## src/rtl/mips_pkg.sv

```systemverilog
// Shared MIPS datapath definitions: multiply sequencer states, default widths
// and the MULT/MULTU encodings used by both the decoder and the sequencer.
package mips_pkg;

    localparam int unsigned MULT_WIDTH = 32;
    localparam int unsigned MULT_CW    = 6;

    typedef enum logic [1:0] {
        IDLE,
        RUN,
        FIX,
        DONE
    } mult_state_e;

    localparam logic [5:0] OP_SPECIAL  = 6'b000000;
    localparam logic [5:0] FUNCT_MULT  = 6'b011000;
    localparam logic [5:0] FUNCT_MULTU = 6'b011001;

    function automatic logic is_mult(input logic [5:0] opcode, input logic [5:0] funct);
        return (opcode == OP_SPECIAL) && ((funct == FUNCT_MULT) || (funct == FUNCT_MULTU));
    endfunction

    function automatic logic is_signed_mult(input logic [5:0] opcode, input logic [5:0] funct);
        return (opcode == OP_SPECIAL) && (funct == FUNCT_MULT);
    endfunction

endpackage

```

## src/rtl/mult_shift_add_dp.sv

```systemverilog
// Radix-2 shift-add multiply datapath: operates on operand magnitudes, keeps the
// multiplier in the low half of the accumulator and applies the sign at the end.
module mult_shift_add_dp
    import mips_pkg::*;
#(
    parameter int unsigned WIDTH = MULT_WIDTH
) (
    input  logic               clk,
    input  logic               rst_n,
    input  logic               load,
    input  logic               step,
    input  logic               fix,
    input  logic               neg,
    input  logic               signed_op,
    input  logic [WIDTH-1:0]   op_a,
    input  logic [WIDTH-1:0]   op_b,
    output logic [2*WIDTH-1:0] product
);

    localparam logic [WIDTH-1:0]   OneW  = {{(WIDTH-1){1'b0}}, 1'b1};
    localparam logic [2*WIDTH-1:0] One2W = {{(2*WIDTH-1){1'b0}}, 1'b1};

    logic [2*WIDTH-1:0] acc_q, acc_d;
    logic [WIDTH-1:0]   mcand_q, mcand_d;
    logic               neg_q, neg_d;

    logic [WIDTH:0]     sum;
    logic [2*WIDTH-1:0] shifted;
    logic [2*WIDTH-1:0] fixed;

    // Magnitude stays correct for the most negative value when read as unsigned.
    function automatic logic [WIDTH-1:0] mag(input logic [WIDTH-1:0] v, input logic sg);
        return (sg && v[WIDTH-1]) ? (~v + OneW) : v;
    endfunction

    always_comb begin
        sum     = {1'b0, acc_q[2*WIDTH-1:WIDTH]} + {1'b0, mcand_q};
        shifted = acc_q[0] ? {sum, acc_q[WIDTH-1:1]} : {1'b0, acc_q[2*WIDTH-1:1]};
        fixed   = neg_q ? (~acc_q + One2W) : acc_q;
        product = fixed;
    end

    always_comb begin
        acc_d   = acc_q;
        mcand_d = mcand_q;
        neg_d   = neg_q;
        if (load) begin
            acc_d   = {{WIDTH{1'b0}}, mag(op_b, signed_op)};
            mcand_d = mag(op_a, signed_op);
            neg_d   = neg;
        end else if (step) begin
            acc_d = shifted;
        end else if (fix) begin
            // Fold the sign into the accumulator so product stays stable afterwards.
            acc_d = fixed;
            neg_d = 1'b0;
        end
    end

    always_ff @(posedge clk or negedge rst_n) begin
        if (!rst_n) begin
            acc_q   <= '0;
            mcand_q <= '0;
            neg_q   <= 1'b0;
        end else begin
            acc_q   <= acc_d;
            mcand_q <= mcand_d;
            neg_q   <= neg_d;
        end
    end

endmodule

```

## src/rtl/mult_seq_ctrl.sv

```systemverilog
// Iterative multiply sequencer: FSM, iteration counter, pipeline stall/done
// generation and the HI/LO product registers.
module mult_seq_ctrl
    import mips_pkg::*;
#(
    parameter int unsigned WIDTH = MULT_WIDTH,
    parameter int unsigned CW    = MULT_CW
) (
    input  logic             clk,
    input  logic             rst_n,
    input  logic             start,
    input  logic             signed_op,
    input  logic [WIDTH-1:0] op_a,
    input  logic [WIDTH-1:0] op_b,
    output logic             busy,
    output logic             stall,
    output logic             done,
    output logic [WIDTH-1:0] hi,
    output logic [WIDTH-1:0] lo
);

    mult_state_e state_q, state_d;
    logic [CW-1:0]      count_q, count_d;
    logic [WIDTH-1:0]   hi_q, lo_q;

    logic               load, step, fix, neg;
    logic               busy_c, stall_c, done_c;
    logic [2*WIDTH-1:0] product;

    assign neg = signed_op & (op_a[WIDTH-1] ^ op_b[WIDTH-1]);

    always_comb begin
        state_d = state_q;
        count_d = count_q;
        load    = 1'b0;
        step    = 1'b0;
        fix     = 1'b0;
        busy_c  = 1'b0;
        stall_c = 1'b0;
        done_c  = 1'b0;
        unique case (state_q)
            IDLE: begin
                if (start) begin
                    load    = 1'b1;
                    stall_c = 1'b1;
                    count_d = CW'(WIDTH);
                    state_d = RUN;
                end
            end
            RUN: begin
                step    = 1'b1;
                busy_c  = 1'b1;
                stall_c = 1'b1;
                count_d = count_q - CW'(1);
                if (count_q == CW'(1)) begin
                    state_d = FIX;
                end
            end
            FIX: begin
                fix     = 1'b1;
                busy_c  = 1'b1;
                stall_c = 1'b1;
                state_d = DONE;
            end
            // Stall drops here so the held instruction retires as HI/LO land.
            DONE: begin
                done_c  = 1'b1;
                state_d = IDLE;
            end
            default: state_d = IDLE;
        endcase
    end

    always_ff @(posedge clk or negedge rst_n) begin
        if (!rst_n) begin
            state_q <= IDLE;
            count_q <= '0;
            hi_q    <= '0;
            lo_q    <= '0;
        end else begin
            state_q <= state_d;
            count_q <= count_d;
            if (fix) begin
                hi_q <= product[2*WIDTH-1:WIDTH];
                lo_q <= product[WIDTH-1:0];
            end
        end
    end

    mult_shift_add_dp #(
        .WIDTH(WIDTH)
    ) u_dp (
        .clk      (clk),
        .rst_n    (rst_n),
        .load     (load),
        .step     (step),
        .fix      (fix),
        .neg      (neg),
        .signed_op(signed_op),
        .op_a     (op_a),
        .op_b     (op_b),
        .product  (product)
    );

    assign busy  = busy_c;
    assign stall = stall_c;
    assign done  = done_c;
    assign hi    = hi_q;
    assign lo    = lo_q;

endmodule
```

## config.mk

```make
export PLATFORM = asap7
export DESIGN_NAME = mult_seq_ctrl
export DESIGN_NICKNAME = d
export VERILOG_FILES = /design/src/rtl/mips_pkg.sv /design/src/rtl/mult_shift_add_dp.sv /design/src/rtl/mult_seq_ctrl.sv
export SDC_FILE = /design/constraint.sdc
export NUM_CORES = 1
export LEC_CHECK = 0
export BUFFER_PORTS_ARGS = -buffer_cell BUFx2_ASAP7_75t_R
export CAP_MARGIN = 25
export CORE_MARGIN = 0.75
export CORE_UTILIZATION = 65
export CORNER = BC
export DETAILED_ROUTE_END_ITERATION = 8
export PLACE_DENSITY = 0.86
export REMOVE_ABC_BUFFERS = 1
export SLEW_MARGIN = 10
export SYNTH_ARGS = -nofsm -noshare
export SYNTH_HDL_FRONTEND = slang
export SYNTH_SLANG_ARGS = --single-unit
```

## constraint.sdc

```tcl
# times in ps, capacitances in fF
create_clock -name clk -period 862 [get_ports clk]
set_input_delay 86.2 -clock clk [delete_from_list [all_inputs] [get_ports clk]]
set_output_delay 86.2 -clock clk [all_outputs]
set_load 1 [all_outputs]
```

# Word level (Yosys, flattened, before mapping)
# Index checks and enable logic that the tools add are counted.
# totals
inputBits	68
output_inout_bits	67
ff_bits	169
wordCells	56
# op_classes
n_eq_ne	7
muxes	22
n_reduce_logical	10
bitwise_logic	5
addsub	5
# ops
operator	n
$mux W64	5
$add A32 B1 Y32 const B	2
$add A64 B1 Y64 const B	1
$mux W32	2
$not A32 Y32	2
$not A64 Y64	1
$add A32 B32 Y33	1
$pmux W6 S2	1
$mux W1	9
$pmux W2 S4	1
$eq A6 B1 Y1 const B	1
$mux W6	1
$ne A2 B2 Y1 const B	3
$reduce_and A2 Y1	3
$sub A6 B1 Y6 const B	1
$eq A2 B2 Y1 const B	2
$mux W2	2
$reduce_bool A2 Y1	2
$reduce_bool A3 Y1	1
$eq A2 B1 Y1 const B	1
$logic_and A1 B1 Y1	2
$logic_not A2 Y1	1
$pmux W1 S2	1
$reduce_or A2 Y1	1
other kinds (2)	2

# Depth between registers and ports, before layout
# Gate-level depths: netlist of the first run.
# logic_depth
ltp_word	6
mapped_depth	11
ltp_nobuf	10

# By module
# A second synthesis of the first run with hierarchy kept.
# hier_totals
hier_cells	1680
area_unflattened_um2	219.706
# modules_own_cells
mod	area_per_inst_um2	seq_area_each_um2	cells_each	n_inst
mult_shift_add_dp	171.432	36.771	1349	1
mult_seq_ctrl	48.274	27.294	331	1

# Worst setup path before layout of the first run
# Ideal clock, no wire load.
# synth_path
path_kind	input-to-reg
start	input op_a[4]
end	register u_dp.mcand_q[30]
stages	8
setup_ps	14.7
t_arrival_ps	339.2
n_path_buf	0
setup_slack_ps	508.1
t_required_ps	847.3
path_cell_list	OR5x1 OR5x1 OR5x1 OR4x1 OR4x1 OA21x2 XOR2x2 OA21x2
# synth_via
elab_chain_cells	3
# synth_rtl
element	line_no	text
start: declaration	mult_seq_ctrl.sv:13	input logic [WIDTH-1:0] op_a,
$not A32 Y32	mult_shift_add_dp.sv:33	return (sg && v[WIDTH-1]) ? (~v + OneW) : v;
$add A32 B1 Y32	mult_shift_add_dp.sv:33	
$mux W32	mult_shift_add_dp.sv:33	
end signal: assignment	mult_shift_add_dp.sv:67	mcand_q <= mcand_d;
end: declaration	mult_shift_add_dp.sv:24	logic [WIDTH-1:0] mcand_q, mcand_d;
# No other way between the ends.
# A chain may end at the register's enable or synchronous reset.

# Final worst setup path of the first run
# layout_path
start	register state_q[0]
end	output stall
# layout_via
elab_chain_cells	3
word_cells_on_any_way	5
classes_between	2 x eq/ne; 1 x mux; 2 x reduce/logical
# layout_rtl
element	line_no	text
start: declaration	mult_seq_ctrl.sv:22	mult_state_e state_q, state_d;
start signal: assignment	mult_seq_ctrl.sv:81	state_q <= state_d;
$eq A2 B1 Y1 / $eq A2 B2 Y1 (equally long branches)	mult_seq_ctrl.sv:41	unique case (state_q)
$reduce_or A2 Y1 (no source line)	--	
$pmux W1 S2 *	mult_seq_ctrl.sv:41	
end: declaration	mult_seq_ctrl.sv:16	output logic stall,
# Every way passes the cells marked *; elsewhere a longest branch is shown, timed or not.

==> reports/results.tsv, run 1 <==
metric	value	unit
cp-start-kind	flip-flop	
syn_inst	1664	
post_drt_via_cell_ratio	8.445	
fillers	1651	
cts_sinks	169	
maxSlewHeadroom	35.98	%
clock.fmax	2291	MHz
yosys_warnings	1	
yosys.area.top_type	DFFASRHQNx1	
grt_pass1_wl	7583	um
critical_path.startpoint	state_q[0]	
final.min_clock_period	436.4	ps
critPathSlowestCell	INVx1	
total_power	3.309	mW
ant_nets	0	
final_cell_area	235.5	sq um
async_flop_share	100.0	%
drive_gt1_share	37.94	%
core	330.2	sq um
yosys-top-cells-area	DFFASRHQNx1 (30%), XNOR2x2 (8.4%), AO21x1 (6.7%), OA21x2 (5.5%), XOR2x2 (5.4%)	
synth_common_cells	DFFASRHQNx1 (169), AO21x1 (165), BUFx2 (138)	
drt-initial-drc-count	513	
wire_per_inst	2.436	um
tightest_slew	204.9	ps
powerDensity	14050	nW/um^2
grt_pass1_vias	15003	
synth_most_common_cell	DFFASRHQNx1	
clk_path_buf_depth	2	
synth_top_area_share	29.53	%
min_period_over_period	50.63	%
path_clk_slew	15	ps
synth_area_per_cell	0.1304	sq um
path_cells	BUFx3 -> NOR2x1 -> AO21x1 -> INVx1 -> BUFx2	
yosysUniqueCellTypes	39	
ys_seq_elements	169	
fin_nets	1930	
peakVddDrop	3.838	mV
critical_path_required	776	ps
clk_latency	65	ps
dr.pass1.iters	5	
finalSetupViolCount	0	
die_area	390.9	sq um
instances_no_fill	2008	
drv_slew	0	
routabilityCongestion	0.5950	
fin_setup_tns	0	ps
ctsHtreeMaxLevel	4	
clock-root-buffer	BUFx4	
maxCapViolCount	0	
dp.cells	1976	
hold_viol_final	0	
p_leak	133.9	nW
slowest_delay	70	ps
ios	135	
rows	67	
grt_max_degree	69	
fin_worst_skew	4.708	ps
status	complete, no violations	
rr_startpoint	state_q[0]	
crit_path_end_kind	output port	
numCtsBuffers	17	
portBuffers	134	
synth_flop_cell	DFFASRHQNx1	
synth-simple-area-share	21.81	%
hold_path.class	primary input to async pin	
synth_fa_ha_area_share	0.8803	%
cts_tree	done	
ctsHoldBuffers	0	
syn_area	217.0	sq um
dpl.hpwl	3512	um
grt-ovfl-total	0	
vias	16957	
postCtsSetupRepairBufs	0	
synth_xor_area_share	13.82	%
wl	4892	um
ctsResizeCount	0	
initial_utilization	65.72	%
cp_max_fo	37	
drc	0	
rsz0062_at_grt	false	
dpl_cell_area	230.0	sq um
synthToLayoutAreaGrowth	8.513	%
synth_comb_area_leader	compound AO/OA/AOI/OAI gates	
die_h	19.77	um
crit_arrival	350	ps
die-width	19.77	um
ys_seq_area_share	29.53	%
antenna_cells	0	
crit_type	flip-flop to output port	
track_usage	15.06	%
synth-compound-area-share	26.62	%
[flip-flops by register name, indices dropped and copies added, names as in the netlist]
register,cells
lo,32
u_dp.neg_q,1
u_dp.mcand_q,32
count_q,6
state_q,2
u_dp.acc_q,64
hi,32
[through the flow]
step                      hold WS, ps  utilization [%]  worst slack, ps
after detailed placement        40.47            69.66            448.2
final                           26.14            71.31            425.6
after floorplan                 38.05                -            352.7
after CTS                       24.49            71.31            437.2
after global placement          39.89            69.37            449.5
after global routing            22.50            71.31            422.0
[where the power goes]
group	switching, mW	internal [mW]
Sequential	0.259	0.520
Clock	0.119	0.152
Combinational	1.03	1.23
Total	1.41	1.90
[cell usage in the layout (no fill, tap or decap), drive strengths merged, types with 63 or more instances in the layout]
cell type / n
AND2: 98
AND3: 63
AO21: 165
BUF: 172
DFFASRHQN: 169
INV: 140
NAND2: 100
OA21: 117
OR3: 70
TIEHI: 169
XNOR2: 114
XOR2: 73
[layer usage]
metal / wire, um / up-vias / global-route usage, % / part of all wire, %
M7: 0 / - / 0 / 0
M6: 0 / 0 / 0 / 0
M5: 119 / 0 / 3.014 / 2.4
M4: 750 / 155 / 3.305 / 15
M3: 2468 / 1570 / 31.77 / 50
M2: 1553 / 9189 / 35.38 / 32
M1: - / 6043 / - / -
[final timing paths]
path,end,slack (ps),cells after the start
max in group asynchronous,u_dp.mcand_q[27],725,3
worst min register to register,lo[16],41,1
min in group clk,lo[16],41,1
worst min-delay path,lo[31],26,1
worst max-delay path,stall,426,5
worst max register to register,u_dp.acc_q[31],484,7
[cells by family (layout without fill, tap and decap cells)]
logic type,count (synthesis),in the layout
compound gates,507,507
xor+xnor,187,187
fa+ha+maj,14,14
buf+inv,271,313
flops,169,169
other cells,1,169
simple gates,515,515
[cell type report]
class	instances	area, sq um	share of cell area [%]
clock buffers	24	4.564	1.938
clock inverters	8	0.8894	0.3777
inverters	133	5.817	2.471
multi-input cells	1223	137.1	58.23
flip-flops and latches	169	64.06	27.21
well taps	134	3.907	1.660
tie cells	169	7.392	3.140
repair buffers	148	11.71	4.972
[critical path: cells and delay by family, from the launching register on]
kind,cells,cell delay [ps]
buffers and inverters,3,142
and+or+nand+nor,1,29
AOI/OAI and AO/OA,1,23
DFF,1,61
No activity file was read; power rests on OpenSTA's default activity.
==> run 2, diff against run 1 <==
--- a/config.mk
+++ b/config.mk
@@ -5,13 +5,14 @@
 export SDC_FILE = /design/constraint.sdc
 export NUM_CORES = 1
 export LEC_CHECK = 0
+export ABC_AREA = 1
 export BUFFER_PORTS_ARGS = -buffer_cell BUFx2_ASAP7_75t_R
 export CAP_MARGIN = 25
 export CORE_MARGIN = 0.75
-export CORE_UTILIZATION = 65
+export CORE_UTILIZATION = 62
 export CORNER = BC
 export DETAILED_ROUTE_END_ITERATION = 8
-export PLACE_DENSITY = 0.86
+export PLACE_DENSITY = 0.83
 export REMOVE_ABC_BUFFERS = 1
 export SLEW_MARGIN = 10
 export SYNTH_ARGS = -nofsm -noshare
==> constraint.sdc (replaced) <==
# times in ps, capacitances in fF
create_clock -name clk -period 440 [get_ports clk]
set_input_delay 44 -clock clk [delete_from_list [all_inputs] [get_ports clk]]
set_output_delay 44 -clock clk [all_outputs]
set_load 1 [all_outputs]
==> reports/results.tsv, run 2 <==
metric	value	unit
peakVddDrop	2.653	mV
cp-start-kind	flip-flop	
hold_start	op_a[22]	
hold_viol_final	0	
portBuffers	134	
cts_tree	done	
min_period_over_period	81.53	%
ios	135	
hold_end	u_dp.mcand_q[22]	
status	complete, no violations	
drv_slew	0	
ctsResizeCount	0	
ant_nets	0	
grt-ovfl-total	0	
drt-initial-drc-count	350	
clock-root-buffer	BUFx4	
grt_pass1_wl	8238	um
clock.fmax	2788	MHz
final.min_clock_period	358.7	ps
clk_path_buf_depth	2	
core	369.6	sq um
dpl.hpwl	4059	um
initial_utilization	62.62	%
setup_slack	81.26	ps
drc	0	
die-width	20.82	um
syn_inst	1912	
antenna_cells	0	
reg2reg_to	u_dp.acc_q[19]	
numCtsBuffers	17	
pre_cts_slack	136.6	ps
vias	17613	
grt_pass1_vias	16114	
clk_latency	67	ps
fin_worst_skew	5.650	ps
synth_most_common_cell	INVx1	
maxCapViolCount	0	
dp.cells	2284	
rows	71	
synth_top_area_share	27.68	%
p_leak	160.6	nW
synth_flop_cell	DFFASRHQNx1	
fin_nets	2245	
yosys.area.top_type	DFFASRHQNx1	
ctsHtreeMaxLevel	4	
drive_gt1_share	23.80	%
grt_max_degree	91	
crit_arrival	315	ps
syn_area	231.4	sq um
reg2reg_setup_slack	132	ps
ctsHoldBuffers	14	
yosys_warnings	1	
cts_sinks	169	
wire_per_inst	2.259	um
final_common_cell	INVx1	
tightest_slew	174.6	ps
synthToLayoutAreaGrowth	9.614	%
yosysUniqueCellTypes	46	
rr_worst_depth	8	
die_h	20.82	um
async_flop_share	100.0	%
ys_seq_area_share	27.68	%
largest-register	u_dp.acc_q	
die_area	433.4	sq um
critPathSlowestCell	DFFASRHQNx1	
dr.pass1.iters	4	
wl	5266	um
routabilityCongestion	0.6417	
final_cell_mix	INVx1 (277), AO21x1 (218), NOR2x1 (210)	
maxSlewHeadroom	45.44	%
slowest_delay	55	ps
synth_area_per_cell	0.1210	sq um
postCtsSetupRepairBufs	0	
rsz0062_at_grt	false	
crit_top_cell	INVx1	
largest_register_ffs	64	
min_path_cells	3	
path_cells	INVx1 -> NOR2x1 -> INVx3 -> AND2x2 -> INVx1 -> BUFx2	
path_clk_slew	14	ps
synth_common_cells	INVx1 (279), AO21x1 (218), NOR2x1 (210)	
track_usage	14.87	%
post_drt_via_cell_ratio	7.556	
hold_path.class	primary input to flip-flop	
yosys-top-cells-area	DFFASRHQNx1 (28%), AO21x1 (8.2%), NOR2x1 (7.9%), AOI21x1 (7.7%), OAI21x1 (6.9%)	
crit_type	flip-flop to output port	
critical_path_required	396	ps
crit_path_end_kind	output port	
cp_max_fo	35	
finalSetupViolCount	0	
powerDensity	4139	nW/um^2
instances_no_fill	2331	
rr_startpoint	state_q[0]	
ys_seq_elements	169	
[run 2: cell types whose count changed after synthesis, sizes merged, moves of 32 or more]
cell and delta:
AND4 -32, AO21 +56, AOI21 +122, BUF -46
INV +152, NAND2 +76, NOR2 +172, OA21 -67
OA211 -44, OAI21 +103, OR3 -64, XNOR2 -76
[run 2: report_power, final]
part / switching [mW] / internal (mW) / total (mW)
clock network: 0.256 / 0.258 / 0.514
logic: 0.0732 / 0.0453 / 0.119
registers: 0 / 0.418 / 0.418
[run 2: area by class of cell]
type	instances	area (sq um)
flip-flops and latches	169	64.06
inverters	285	12.60
well taps	142	4.141
fillers	2038	115.9
multi-input cells	1365	147.1
tie cells	169	7.392
repair buffers	169	13.15
clock buffers	19	3.718
clock inverters	13	1.516
[run 2: routing by layer]
layer	global-route usage, %	wire (um)	vias up
M1	-	-	6552
M6	0	0	0
M3	29.33	2540	1393
M2	37.04	1871	9537
M7	0	0	-
M4	3.993	758	131
M5	2.497	96	0
[run 2: logic make-up (layout without fill, tap and decap cells)]
group                    count (synthesis)  after routing  synth area share (%)
AO/OA/AOI/OAI                          608            608                 27.98
AND/OR/NAND/NOR                        624            624                 26.42
adder cells (fa/ha/maj)                 12             12                0.7119
XOR/XNOR                               121            121                 8.443
buffers and inverters                  377            486                 8.745
other                                    1            169               0.01890
flip-flops                             169            169                 27.68
[run 2: how the worst max path moves through the flow]
stage | start | depth (start not counted) | slack [ps] | endpoint
after floorplan | state_q[0] | 7 | -363 | u_dp.acc_q[22]
after global routing | state_q[0] | 6 | 71 | stall
final | state_q[0] | 6 | 81 | stall
after detailed placement | state_q[0] | 8 | 137 | u_dp.acc_q[19]
after global placement | state_q[0] | 8 | 144 | u_dp.acc_q[18]
after CTS | state_q[0] | 6 | 79 | stall
[run 2: metrics by stage]
stage	instance area [sq um]	utilization (%)	power, mW	hold WS, ps	TNS (ps)
after floorplan	231.1	-	0.4999	27.10	-27345
after global placement	247.0	66.84	0.5408	38.16	0
after detailed placement	247.3	66.93	0.5428	38.61	0
after CTS	253.6	68.62	1.051	0.2291	0
after global routing	253.7	68.64	1.074	0.07348	0
final	253.7	68.64	1.050	2.320	0
[run 2: critical path: cells and delay by family, from the launching register on]
family	cells	cell delay (ps)
buffers and inverters	4	139
flip-flops	1	55
AND/OR/NAND/NOR	2	49
==> run 3, diff against run 2 <==
--- a/config.mk
+++ b/config.mk
@@ -5,7 +5,7 @@
 export SDC_FILE = /design/constraint.sdc
 export NUM_CORES = 1
 export LEC_CHECK = 0
-export ABC_AREA = 1
+export ABC_AREA = 0
 export BUFFER_PORTS_ARGS = -buffer_cell BUFx2_ASAP7_75t_R
 export CAP_MARGIN = 25
 export CORE_MARGIN = 0.75
==> constraint.sdc (replaced) <==
# times in ps, capacitances in fF
create_clock -name clk -period 337 [get_ports clk]
set_input_delay 33.7 -clock clk [delete_from_list [all_inputs] [get_ports clk]]
set_output_delay 33.7 -clock clk [all_outputs]
set_load 1 [all_outputs]
==> reports/results.tsv, run 3 (synthesis results as in run 1) <==
metric	value	unit
rows	69	
fin_worst_skew	5.185	ps
synthToLayoutAreaGrowth	11.93	%
cp_max_fo	23	
wl_m3	2613	um
numCtsBuffers	17	
drive_gt1_share	40.62	%
die_area	408.3	sq um
min_period_over_period	94.29	%
clk_latency	66	ps
clk_path_buf_depth	2	
wire_per_inst	2.444	um
ant_nets	0	
crit_path_end_kind	output port	
clock-root-buffer	BUFx4	
tightest_slew	172.5	ps
ctsHtreeMaxLevel	4	
rsz0062_at_grt	false	
status	complete, no violations	
portBuffers	134	
peakVddDrop	10.83	mV
crit_arrival	284	ps
grt_pass1_vias	15670	
wl_m4	734	um
dr.pass1.iters	4	
p_leak	140.0	nW
powerDensity	35520	nW/um^2
maxSlewHeadroom	46.08	%
initial_utilization	62.34	%
grt_max_degree	54	
final_cell_mix	DFFASRHQNx1 (169), TIEHIx1 (169), BUFx2 (168)	
wl_m2	1638	um
cts_sinks	169	
track_usage	15.17	%
fin_nets	2014	
path_clk_slew	14	ps
hold_viol_final	0	
post_drt_via_cell_ratio	8.258	
maxCapViolCount	0	
fin_setup_tns	0	ps
grt_pass1_wl	8010	um
largest-register	u_dp.acc_q	
dpl.hpwl	3765	um
ios	135	
hold_path.class	primary input to flip-flop	
cts_tree	done	
grt-ovfl-total	0	
hold_ws	2.858	ps
drc	0	
core	348.1	sq um
drt-initial-drc-count	485	
wl	5121	um
die-width	20.21	um
clock.fmax	3147	MHz
critical_path_required	303	ps
largest_register_ffs	64	
final.min_clock_period	317.8	ps
vias	17301	
drv_slew	0	
antenna_cells	0	
cp-start-kind	flip-flop	
routabilityCongestion	0.5984	
postCtsSetupRepairBufs	0	
crit_type	flip-flop to output port	
finalSetupViolCount	0	
die_h	20.21	um
fillers	1796	
run 3: stage by stage:
stage | util (%) | area (sq um) | std cells | power, mW | setup slack (ps)
after floorplan | - | 214.3 | 1694 | 6.953 | -162.0
after global placement | 67.37 | 234.5 | 2029 | 7.782 | 7.842
after detailed placement | 67.37 | 234.5 | 2029 | 7.857 | 6.494
after CTS | 69.64 | 242.4 | 2089 | 8.561 | 9.321
after global routing | 69.77 | 242.9 | 2095 | 8.870 | 11.95
final | 69.77 | 242.9 | 2095 | 8.627 | 19.24
run 3: cell type report:
cell class	count	area [sq um]	share of cell area (%)
tap	138	4.024	1.657
tie	169	7.392	3.044
clock inverter	10	1.589	0.6544
timing repair buffer	232	18.66	7.684
inverter	133	5.832	2.401
multi-input combinational	1223	137.1	56.46
clock buffer	21	4.184	1.723
sequential	169	64.06	26.38
run 3: repair_timing:
action / CTS / global route
setup endpoints to repair: 0 / 1
hold buffers: 29 / 6
gates resized for setup: 0 / 1
hold endpoints to repair: 52 / 6
run 3: path summary, 6_finish.rpt:
path | cells past startpoint | slack [ps] | to | startpoint
worst min-delay path | 4 | 3 | u_dp.acc_q[28] | op_b[28]
worst max register to register | 10 | 22 | u_dp.acc_q[59] | u_dp.mcand_q[0]
worst min register to register | 1 | 40 | lo[28] | lo[28]
worst max-delay path | 4 | 19 | busy | state_q[1]
min in group asynchronous | 3 | 9 | u_dp.acc_q[34] | rst_n
max in group asynchronous | 4 | 242 | u_dp.acc_q[63] | rst_n
run 3: routing by layer:
metal	track usage [%]	share of wire (%)	vias to the layer above
M1	-	-	6210
M2	34.46	32	9474
M3	32.23	51	1465
M4	4.109	14	152
M5	3.015	2.6	0
M6	0	0	0
M7	0	0	-
run 3: power breakdown:
group          leakage [nW]  internal [mW]  switching [mW]
clock network          4.71          0.368           0.322
registers              19.9           1.33           0.473
logic                   115           3.24            2.90
run 3: critical path: stages (launching register included):
cell         delay (ps)
DFFASRHQNx1          65
BUFx3                38
NAND2x1              41
NAND2x1              38
BUFx2                27
